`src/rtl/memory_frontend_pkg.sv`:
```
// Shared types and helpers for the memory frontend: funct3 and FSM encodings,
// lane widths, and request classification functions.
package memory_frontend_pkg;

    localparam int BYTE_W = 8;
    localparam int HALF_W = 16;
    localparam int WORD_W = 32;

    typedef enum logic [2:0] {
        FUNCT3_B  = 3'b000,
        FUNCT3_H  = 3'b001,
        FUNCT3_W  = 3'b010,
        FUNCT3_BU = 3'b100,
        FUNCT3_HU = 3'b101
    } funct3_e;

    typedef enum logic [1:0] {
        IDLE  = 2'd0,
        READ  = 2'd1,
        MERGE = 2'd2,
        WRITE = 2'd3
    } state_e;

    function automatic logic funct3_valid(input logic [2:0] f3);
        case (f3)
            FUNCT3_B, FUNCT3_H, FUNCT3_W, FUNCT3_BU, FUNCT3_HU: return 1'b1;
            default:                                           return 1'b0;
        endcase
    endfunction

    // Halfwords must sit on an even byte, words on a word boundary.
    function automatic logic is_misaligned(input logic [2:0] f3, input logic [1:0] off);
        case (f3)
            FUNCT3_H, FUNCT3_HU: return off[0];
            FUNCT3_W:            return (off != 2'b00);
            default:             return 1'b0;
        endcase
    endfunction

endpackage

```
`src/rtl/memory_frontend_lane_formatter.sv`:
```
// Combinational byte-lane logic: load extraction with sign/zero extension and
// sub-word store merge into the word read from the backend.
module lane_formatter
    import memory_frontend_pkg::*;
(
    input  logic [2:0]        funct3_i,
    input  logic [1:0]        offset_i,
    input  logic [WORD_W-1:0] rdata_i,
    input  logic [WORD_W-1:0] wdata_i,
    output logic [WORD_W-1:0] load_data_o,
    output logic [WORD_W-1:0] merge_data_o
);

    logic [BYTE_W-1:0] byte_s;
    logic [HALF_W-1:0] half_s;

    // Halfword lane choice uses only offset bit 1, so low-bit misalignment is ignored.
    always_comb begin
        byte_s = rdata_i[{offset_i, 3'b000} +: BYTE_W];
        half_s = offset_i[1] ? rdata_i[WORD_W-1:HALF_W] : rdata_i[HALF_W-1:0];
    end

    always_comb begin
        load_data_o = {WORD_W{1'b0}};
        case (funct3_i)
            FUNCT3_B:  load_data_o = {{(WORD_W-BYTE_W){byte_s[BYTE_W-1]}}, byte_s};
            FUNCT3_BU: load_data_o = {{(WORD_W-BYTE_W){1'b0}}, byte_s};
            FUNCT3_H:  load_data_o = {{(WORD_W-HALF_W){half_s[HALF_W-1]}}, half_s};
            FUNCT3_HU: load_data_o = {{(WORD_W-HALF_W){1'b0}}, half_s};
            FUNCT3_W:  load_data_o = rdata_i;
            default:   load_data_o = {WORD_W{1'b0}};
        endcase
    end

    // Replace only the addressed lanes; all other lanes keep the backend value.
    always_comb begin
        merge_data_o = rdata_i;
        case (funct3_i)
            FUNCT3_B, FUNCT3_BU: merge_data_o[{offset_i, 3'b000} +: BYTE_W] = wdata_i[BYTE_W-1:0];
            FUNCT3_H, FUNCT3_HU: begin
                if (offset_i[1]) begin
                    merge_data_o[WORD_W-1:HALF_W] = wdata_i[HALF_W-1:0];
                end else begin
                    merge_data_o[HALF_W-1:0] = wdata_i[HALF_W-1:0];
                end
            end
            FUNCT3_W: merge_data_o = wdata_i;
            default:  merge_data_o = rdata_i;
        endcase
    end

endmodule

```
`src/rtl/memory_frontend.sv`:
```
// Core-side load/store initiator for a word-addressed backend with 1-cycle read latency.
// Optional misalignment trap: define MEMORY_FRONTEND_MISALIGN_TRAP_EN.
module memory_frontend
    import memory_frontend_pkg::*;
#(
    parameter int BACKEND_ADDR_WIDTH = 30
) (
    input  logic                          clock,
    input  logic                          reset,
    input  logic                          reqValid,
    output logic                          reqReady,
    input  logic                          reqWrite,
    input  logic [2:0]                    reqFunct3,
    input  logic [31:0]                   reqAddress,
    input  logic [31:0]                   reqStoreData,
    output logic                          done,
    output logic [31:0]                   loadData,
    output logic                          misaligned,
    output logic [BACKEND_ADDR_WIDTH-1:0] backendAddress,
    input  logic [31:0]                   backendDataOut,
    output logic [31:0]                   backendDataIn,
    output logic                          backendWriteEnable
);

    state_e      state_q, state_d;
    logic [31:0] addr_q, addr_d;
    logic [2:0]  funct3_q, funct3_d;
    logic        write_q, write_d;
    logic [31:0] sdata_q, sdata_d;
    logic [31:0] word_q, word_d;
    logic [31:0] load_q, load_d;
    logic        done_q, done_d;
`ifdef MEMORY_FRONTEND_MISALIGN_TRAP_EN
    logic        mis_q, mis_d;
`endif

    logic        accept_s;
    logic [31:0] fmt_load_s;
    logic [31:0] fmt_merge_s;

    lane_formatter u_fmt (
        .funct3_i     (funct3_q),
        .offset_i     (addr_q[1:0]),
        .rdata_i      (backendDataOut),
        .wdata_i      (sdata_q),
        .load_data_o  (fmt_load_s),
        .merge_data_o (fmt_merge_s)
    );

    assign accept_s = reqValid & (state_q == IDLE);

    // Next-state and datapath register updates for the request FSM.
    always_comb begin
        state_d  = state_q;
        addr_d   = addr_q;
        funct3_d = funct3_q;
        write_d  = write_q;
        sdata_d  = sdata_q;
        word_d   = word_q;
        load_d   = load_q;
        done_d   = 1'b0;
`ifdef MEMORY_FRONTEND_MISALIGN_TRAP_EN
        mis_d    = 1'b0;
`endif
        case (state_q)
            IDLE: begin
                if (accept_s) begin
                    addr_d   = reqAddress;
                    funct3_d = reqFunct3;
                    write_d  = reqWrite;
                    sdata_d  = reqStoreData;
                    if (!funct3_valid(reqFunct3)) begin
                        done_d = 1'b1;
                        if (!reqWrite) begin
                            load_d = 32'h0000_0000;
                        end else begin
                            load_d = load_q;
                        end
                    end
`ifdef MEMORY_FRONTEND_MISALIGN_TRAP_EN
                    else if (is_misaligned(reqFunct3, reqAddress[1:0])) begin
                        done_d = 1'b1;
                        mis_d  = 1'b1;
                    end
`endif
                    else if (reqWrite && (reqFunct3 == FUNCT3_W)) begin
                        word_d  = reqStoreData;
                        state_d = WRITE;
                    end else begin
                        state_d = READ;
                    end
                end else begin
                    state_d = IDLE;
                end
            end
            READ: begin
                state_d = MERGE;
            end
            MERGE: begin
                if (write_q) begin
                    word_d  = fmt_merge_s;
                    state_d = WRITE;
                end else begin
                    load_d  = fmt_load_s;
                    done_d  = 1'b1;
                    state_d = IDLE;
                end
            end
            WRITE: begin
                done_d  = 1'b1;
                state_d = IDLE;
            end
            default: begin
                state_d = IDLE;
            end
        endcase
    end

    // State and datapath registers with synchronous reset.
    always_ff @(posedge clock) begin
        if (reset) begin
            state_q  <= IDLE;
            addr_q   <= 32'h0000_0000;
            funct3_q <= 3'b000;
            write_q  <= 1'b0;
            sdata_q  <= 32'h0000_0000;
            word_q   <= 32'h0000_0000;
            load_q   <= 32'h0000_0000;
            done_q   <= 1'b0;
`ifdef MEMORY_FRONTEND_MISALIGN_TRAP_EN
            mis_q    <= 1'b0;
`endif
        end else begin
            state_q  <= state_d;
            addr_q   <= addr_d;
            funct3_q <= funct3_d;
            write_q  <= write_d;
            sdata_q  <= sdata_d;
            word_q   <= word_d;
            load_q   <= load_d;
            done_q   <= done_d;
`ifdef MEMORY_FRONTEND_MISALIGN_TRAP_EN
            mis_q    <= mis_d;
`endif
        end
    end

    // The strobe is gated by reset so a write pending in the reset cycle never lands.
    assign backendWriteEnable = (state_q == WRITE) & ~reset;
    assign backendAddress     = addr_q[BACKEND_ADDR_WIDTH+1:2];
    assign backendDataIn      = word_q;
    assign reqReady           = (state_q == IDLE);
    assign done               = done_q;
    assign loadData           = load_q;
`ifdef MEMORY_FRONTEND_MISALIGN_TRAP_EN
    assign misaligned         = mis_q;
`else
    assign misaligned         = 1'b0;
`endif

endmodule

```
`config.mk`:
```
export PLATFORM = asap7
export DESIGN_NAME = memory_frontend
export DESIGN_NICKNAME = d
export VERILOG_FILES = /design/src/rtl/memory_frontend_pkg.sv /design/src/rtl/memory_frontend_lane_formatter.sv /design/src/rtl/memory_frontend.sv
export SDC_FILE = /design/constraint.sdc
export NUM_CORES = 1
export LEC_CHECK = 0
export BUFFER_PORTS_ARGS = -buffer_cell BUFx2_ASAP7_75t_R
export CAP_MARGIN = 5
export CORE_MARGIN = 1
export CORE_UTILIZATION = 55
export CORNER = TC
export DETAILED_ROUTE_END_ITERATION = 12
export PLACE_DENSITY_LB_ADDON = 0.2
export SETUP_SLACK_MARGIN = 20.0
export SYNTH_ARGS = -nofsm -noshare
export SYNTH_HDL_FRONTEND = slang
export SYNTH_HIERARCHICAL = 1
export SYNTH_MINIMUM_KEEP_SIZE = 0
export SYNTH_SLANG_ARGS = --single-unit
```
`constraint.sdc`:
```
# times in ps, capacitances in fF
create_clock -name clock -period 370 [get_ports clock]
set_input_delay 74 -clock clock [delete_from_list [all_inputs] [get_ports clock]]
set_output_delay 74 -clock clock [all_outputs]
set_load 5 [all_outputs]
```
==> results of run 1 <==
==> worst max-delay path, stage by stage (launching register included) <==
cell      delay (ps)
DFFHQNx1          48
INVx1             21
INVx1             39
OA211x2           77
NOR2x1            42
AO21x1            29
AND3x1            29
AOI21x1           12
AOI211x1          17
==> sequential cells by signal, summed over array words and instances (netlist names) <==
| register | count |
|---|---|
| addr_q | 32 |
| state_q | 2 |
| done | 1 |
| loadData | 32 |
| backendDataIn | 32 |
| sdata_q | 32 |
| funct3_q | 3 |
| write_q | 1 |
==> cells by family after synthesis <==
group                  count (synthesis)  share of synthesized area, %
flip-flops                           135                          33.0
buffers and inverters                263                          13.6
AO/OA/AOI/OAI                        360                          40.0
AND/OR/NAND/NOR                      180                          13.4
other                                  1                        0.0366
==> per-stage QoR <==
stage / cell area [sq um] / total power, W
floorplan: 119 / 0.000968
global placement: 129 / 0.00103
detailed placement: 129 / 0.00103
CTS: 135 / 0.00151
global route: 135 / 0.00154
finish: 135 / 0.00151
==> metal layers <==
layer / vias up / share of wire [%] / global-route usage (%)
M2: 4809 / 34 / 25.9
M7: - / 0 / 0
M3: 731 / 49 / 25.0
M6: 0 / 0 / 0
M5: 0 / 4.3 / 3.96
M1: 3496 / - / -
M4: 132 / 13 / 5.17
==> power by group <==
part           total (W)  leakage (nW)  switching, W  internal, W
Sequential      0.000520          30.3     0.0000199     0.000500
Combinational   0.000500          78.7      0.000282     0.000217
Clock           0.000489          8.54      0.000185     0.000304
==> path summary, 6_finish.rpt <==
| kind | to | slack, ps |
|---|---|---|
| setup / recovery | backendDataIn[21]$_SDFFE_PP0P_ | 33 |
| hold / removal | backendDataIn[18]$_SDFFE_PP0P_ | 20 |
| setup reg to reg | backendDataIn[21]$_SDFFE_PP0P_ | 33 |
| hold reg to reg | backendDataIn[24]$_SDFFE_PP0P_ | 68 |
==> placed cells by master (no fill, tap or decap), drive strengths merged <==
master and n:
OAI21 1, INV 149, DFFHQN 135, AO222 21
NAND2 40, AOI211 33, BUF 249, TIELO 1
AO32 19, NOR2 6, AO22 22, OR2 69
OA211 86, AO21 39, AOI21 65, AO31 32
AND3 46, AND2 17, OR3 2, AO211 1
OA21 38, AO221 3
==> final cells by class <==
cell class | count | area, sq um
fillers | 1175 | 78.8
multi-input cells | 540 | 63.7
flip-flops and latches | 135 | 39.4
repair buffers | 223 | 16.9
inverters | 143 | 6.31
clock buffers | 26 | 5.32
well taps | 108 | 3.15
clock inverters | 6 | 0.525
tie cells | 1 | 0.0437
==> results by group, run 1 <==
Critical path
  • Reg2Reg Launch Point: funct3_q[1]$_SDFFE_PP0P_
  • R2R cell count: 8
  • Max FO, Critical Path: 16
  • Startpoint class of the critical path: register
  • Crit end category: register
  • Critical Path Start: funct3_q[1]$_SDFFE_PP0P_
  • CP Class: reg -> reg
  • Worst EP required: ~430 ps
  • CP arrival: 400 ps

Clocking
  • CTS tree: done
  • CTS resizes: 0
  • Cts bufs inserted: 17
  • Root buf cell: BUFx4
  • CTS HTree Levels: 4
  • # Post-CTS Setup Buffers: 0
  • Hold-fix buffers, CTS: 0
  • Worst-path clk slew: 16 ps
  • Worst-Skew Late Latency: 84 ps
  • CTS sink count: about 140
  • Max Root-Sink Buffers: 2

Floorplan
  • I/O pin total: 201
  • Core Rows: 54
  • Die Span Y: ~17 um
  • Die area: 280 sq um
  • Initial Utilization: 55.7%
  • Die width: 16.7 um
  • Core area: roughly 210 sq um

Global routing
  • GR Overflow Total: 0
  • First-pass GRT wire length: 4.38 mm
  • Vias in the first global route: approximately 8,500
  • Maximum number of pins on one net before global-route repair: 70
  • GRT Resource Usage Total: 12.3%

STA
  • Fin crit share: 91.0%
  • Fin Clk Skew: between 5 and 6 ps
  • Max Slew Vio Count: 0
  • Number of setup violations in the final report: 0
  • Slew @ Worst Pin: 203 ps
  • Fmax: 2970 MHz
  • Relative slew slack: 36.6%
  • Crit path time final: 337 ps
  • TNS Setup: 0 ps
  • RSZ-0062 raised after global routing: no
  • Hold Violations, Final: 0
  • Setup WS post-layout: about 33 ps
  • Hold Slack: 20.4 ps

Power
  • Pwr dens: roughly 11,000 mW/mm^2
  • Worst VDD drop: 3.75 mV
  • P_leak: between 100 and 150 nW

Synth
  • Total number of yosys warnings: 33
  • Prevailing post-synth register cell: DFFHQNx1
  • Mapped Cells: about 940
  • Syn Area/Cell: approximately 0.13 sq um
  • Synth top cells by count: INVx1 (141), DFFHQNx1 (135), OA211x2 (86)
  • Cell Area, Synth: 119 sq um
  • Area contributors post-synth: DFFHQNx1 (33%), OA211x2 (8.4%), AOI21x1 (6.4%), AO31x2 (6.3%), INVx1 (5.2%)
  • Async set-reset flop share out of synthesis: 0%
  • Sequential-to-total area share from yosys stat: 33.0%
  • Synth cell types: 31
  • #FFs+latches synth: 135
  • Post-Syn Nets: 1,042
  • Most frequent cell after synthesis: INVx1
  • Synth area leader: DFFHQNx1
  • Synth top area share: 33.0%

Placement
  • Dpl hpwl: 2.15 mm
  • Port buffer count: 199
  • GPL Wtd Cong: roughly 0.57
  • Dpl ws: 49.0 ps
  • Placed insts: 1,150

Drt
  • M2 WL: approximately 980 um
  • Vias per cell: 7.76
  • Via count: 9,168
  • Average wire per standard cell: approximately 2.4 um
  • DRT antenna net count: 0
  • Initial DRC Count: 299
  • M4 routed WL: 372 um
  • M3 wire len: 1.42 mm
  • First-pass detailed-route iteration total: 4
  • # DRC: 0
  • Routed wire length: 2.89 mm

Layout
  • Post-synthesis to final-layout area growth: 13.4%
  • Layout cell share with drive strength beyond 1: 49.2%
  • ANT cells: 0
  • Final non-filler cell total: ~1,200
  • Final Util: 63.2%
  • Nets: 1,164

Min path
  • Hold depth: 3
  • Hold_sp: reqStoreData[18]
  • Hold Crit Class: in -> reg

Status
  • Run status: complete, no violations

Flow run
  • Max Cap Viol: 0
Note: power is estimated with default switching activity, not from simulation.
==> run 2, diff against run 1 <==
==> constraint.sdc (replaced) <==
# times in ps, capacitances in fF
create_clock -name clock -period 348 [get_ports clock]
set_input_delay 69.6 -clock clock [delete_from_list [all_inputs] [get_ports clock]]
set_output_delay 69.6 -clock clock [all_outputs]
set_load 5 [all_outputs]
==> run 2 against run 1 <==
Net effect:
- die area unchanged
- clock skew rose by 3.3 ps
- worst hold slack got worse by 14 ps
- cell area grew 1.6%
- global-route usage up 0.30 points
- clock power grew 20%
- total power grew 11%
- sequential cell count is the same
- combinational power grew 8.2%
- sequential power up 6.3%
- routed wire length rose by 1.9%
- critical endpoint is now loadData[23]$_SDFFE_PP0P_
- largest cell class unchanged
- largest power group is now the clock network
==> results by group, run 2 (synthesis gave the netlist of run 1 again) <==
Clocking
  • CTS tree: done (unchanged)
  • Root buf cell: BUFx4 (unchanged)
  • CTS sink count: 135 (unchanged)
  • Cts bufs inserted: 17 (unchanged)
  • CTS HTree Levels: 4 (unchanged)
  • Worst-Skew Late Latency: 87 ps (was 84 ps)
  • Hold-fix buffers, CTS: 0 (unchanged)
  • Max Root-Sink Buffers: 2 (unchanged)
  • Worst-path clk slew: 15 ps (was 16 ps)

Floorplan
  • Initial Utilization: 55.7% (unchanged)
  • I/O pin total: 201 (unchanged)
  • Die area: 280 sq um (unchanged)
  • Core Rows: 54 (unchanged)
  • Core area: 214 sq um (unchanged)
  • Die Span Y: 16.7 um (unchanged)
  • Die width: 16.7 um (unchanged)

Layout
  • Layout cell share with drive strength beyond 1: 49.9% (was 49.2%)
  • Most frequent cells in the layout: BUFx2 (198), INVx1 (138), DFFHQNx1 (134) (was BUFx2 (198), INVx1 (140), DFFHQNx1 (134))
  • Commonest non-fill, non-tap cell in the layout: BUFx2 (unchanged)
  • Fin area: 137 sq um (was 135 sq um)
  • Final non-filler cell total: 1,188 (was 1,182)
  • Nets: 1,170 (was 1,164)
  • Post-synthesis to final-layout area growth: 15.1% (was 13.4%)
  • ANT cells: 0 (unchanged)

Drt
  • Via count: 9,250 (was 9,168)
  • Vias per cell: 7.79 (was 7.76)
  • Initial DRC Count: 314 (was 299)
  • # DRC: 0 (unchanged)
  • Routed wire length: 2.95 mm (was 2.89 mm)
  • DRT antenna net count: 0 (unchanged)
  • First-pass detailed-route iteration total: 4 (unchanged)
  • Average wire per standard cell: 2.48 um (was 2.45 um)

Global routing
  • Maximum number of pins on one net before global-route repair: 54 (was 70)
  • GRT Resource Usage Total: 12.6% (was 12.3%)
  • First-pass GRT wire length: 4.49 mm (was 4.38 mm)
  • GR Overflow Total: 0 (unchanged)
  • Vias in the first global route: 8,413 (was 8,464)

STA
  • Max Slew Vio Count: 0 (unchanged)
  • Number of setup violations in the final report: 0 (unchanged)
  • Fin Clk Skew: 8.73 ps (was 5.39 ps)
  • Relative slew slack: 49.7% (was 36.6%)
  • Fin crit share: 94.5% (was 91.0%)
  • RSZ-0062 raised after global routing: yes (was no)
  • Slew @ Worst Pin: 161 ps (was 203 ps)
  • Fmax: 3040 MHz (was 2970 MHz)
  • Crit path time final: 329 ps (was 337 ps)
  • TNS Setup: 0 ps (unchanged)
  • Hold Violations, Final: 0 (unchanged)

Critical path
  • Startpoint class of the critical path: register (unchanged)
  • Crit-path cells: INVx1 -> BUFx3 -> AND2x2 -> AO21x2 -> AO21x2 -> OA211x2 -> NAND2x1 -> AOI21x1 (was INVx1 -> INVx1 -> OA211x2 -> NOR2x1 -> AO21x1 -> AND3x1 -> AOI21x1 -> AOI211x1)
  • CP dominant cell by count: AO21x2 (was INVx1)
  • Max FO, Critical Path: 18 (was 16)
  • Crit path max-delay family: compound AO/OA/AOI/OAI gates (unchanged)
  • Crit-path slowest cell: DFFHQNx1 (was OA211x2)
  • Max incr delay on CP: 50 ps (was 77 ps)
  • CP Class: reg -> reg (unchanged)
  • Crit path buf inv count: 2 (unchanged)
  • CP arrival: 401 ps (was 400 ps)
  • Crit end category: register (unchanged)
  • Worst EP required: 421 ps (was 433 ps)

Placement
  • GPL Wtd Cong: 0.592 (was 0.569)
  • Placed cell areas: 130 sq um (was 129 sq um)
  • Dpl hpwl: 2.14 mm (was 2.15 mm)
  • Port buffer count: 199 (unchanged)
  • Placed insts: 1,153 (was 1,150)

Power
  • P_leak: 121 nW (was 118 nW)
  • Worst VDD drop: 3.59 mV (was 3.75 mV)
  • Pwr dens: 12,200 mW/mm^2 (was 11,100 mW/mm^2)

Status
  • Run status: complete, no violations (unchanged)

Min path
  • Hold Crit Class: in -> reg (unchanged)

Flow run
  • Max Cap Viol: 0 (unchanged)
run 2: changes by cell type in the layout (fill, tap and decap cells not counted), moves of 2 or more:
cell,delta
INVx3,-3
INVx1,-2
INVx2,+2
BUFx24,+2
BUFx10,+2
BUFx6f,+6
BUFx4f,-2
run 2: layer usage:
metal | GRT usage [%] | up-vias | wire length [um]
M1 | - | 3508 | -
M2 | 27.4 | 4910 | 1010
M3 | 24.7 | 706 | 1410
M4 | 5.84 | 123 | 399
M5 | 3.73 | 3 | 120
M6 | 0 | 0 | 5
M7 | 0 | - | 0
run 2: worst paths after layout:
path / start / endpoint / slack (ps) / cells after the start
min reg2reg: backendDataIn[22]$_SDFFE_PP0P_ / backendDataIn[22]$_SDFFE_PP0P_ / 68 / 2
max: addr_q[1]$_SDFFE_PP0P_ / loadData[23]$_SDFFE_PP0P_ / 19 / 8
min: reset / backendDataIn[7]$_SDFFE_PP0P_ / 6 / 2
max reg2reg: addr_q[1]$_SDFFE_PP0P_ / loadData[23]$_SDFFE_PP0P_ / 19 / 8
run 2: metrics by stage:
stage | setup WS (ps) | total power, W | hold slack, ps | util (%)
2_1_floorplan | 62.3 | 0.00103 | 66.5 | -
3_5_place_dp | 31.4 | 0.00110 | 67.7 | 60.7
6_report | 19.3 | 0.00168 | 6.35 | 64.2
3_3_place_gp | 35.2 | 0.00110 | 67.6 | 60.7
5_1_grt | 11.2 | 0.00172 | 0.547 | 64.2
4_1_cts | 21.9 | 0.00168 | 3.91 | 64.0
run 2: layout make-up:
type / count / area (sq um)
clock inverter: 3 / 0.292
timing repair buffer: 229 / 17.9
multi-input combinational: 540 / 63.8
fill: 1176 / 76.7
tie: 1 / 0.0437
sequential: 135 / 39.4
inverter: 143 / 6.34
tap: 108 / 3.15
clock buffer: 29 / 6.44
run 2: worst register-to-register path: stages, from the launching register on:
cell	delay, ps
DFFHQNx1	50
INVx1	29
BUFx3	38
AND2x2	24
AO21x2	42
AO21x2	49
OA211x2	53
NAND2x1	16
AOI21x1	13
run 2: timing repair:
item                                    in CTS  in global routing
gates resized for setup                      3                  8
endpoints found under the setup margin       1                 47
gates cloned                                 0                  1
setup buffers                                1                  1
run 2: where the power goes:
| part | switching (W) | total (W) | internal, W | leakage (nW) |
|---|---|---|---|---|
| Sequential | 0.0000209 | 0.000553 | 0.000532 | 30.3 |
| Combinational | 0.000304 | 0.000541 | 0.000237 | 81.0 |
| Clock | 0.000195 | 0.000588 | 0.000393 | 10.1 |
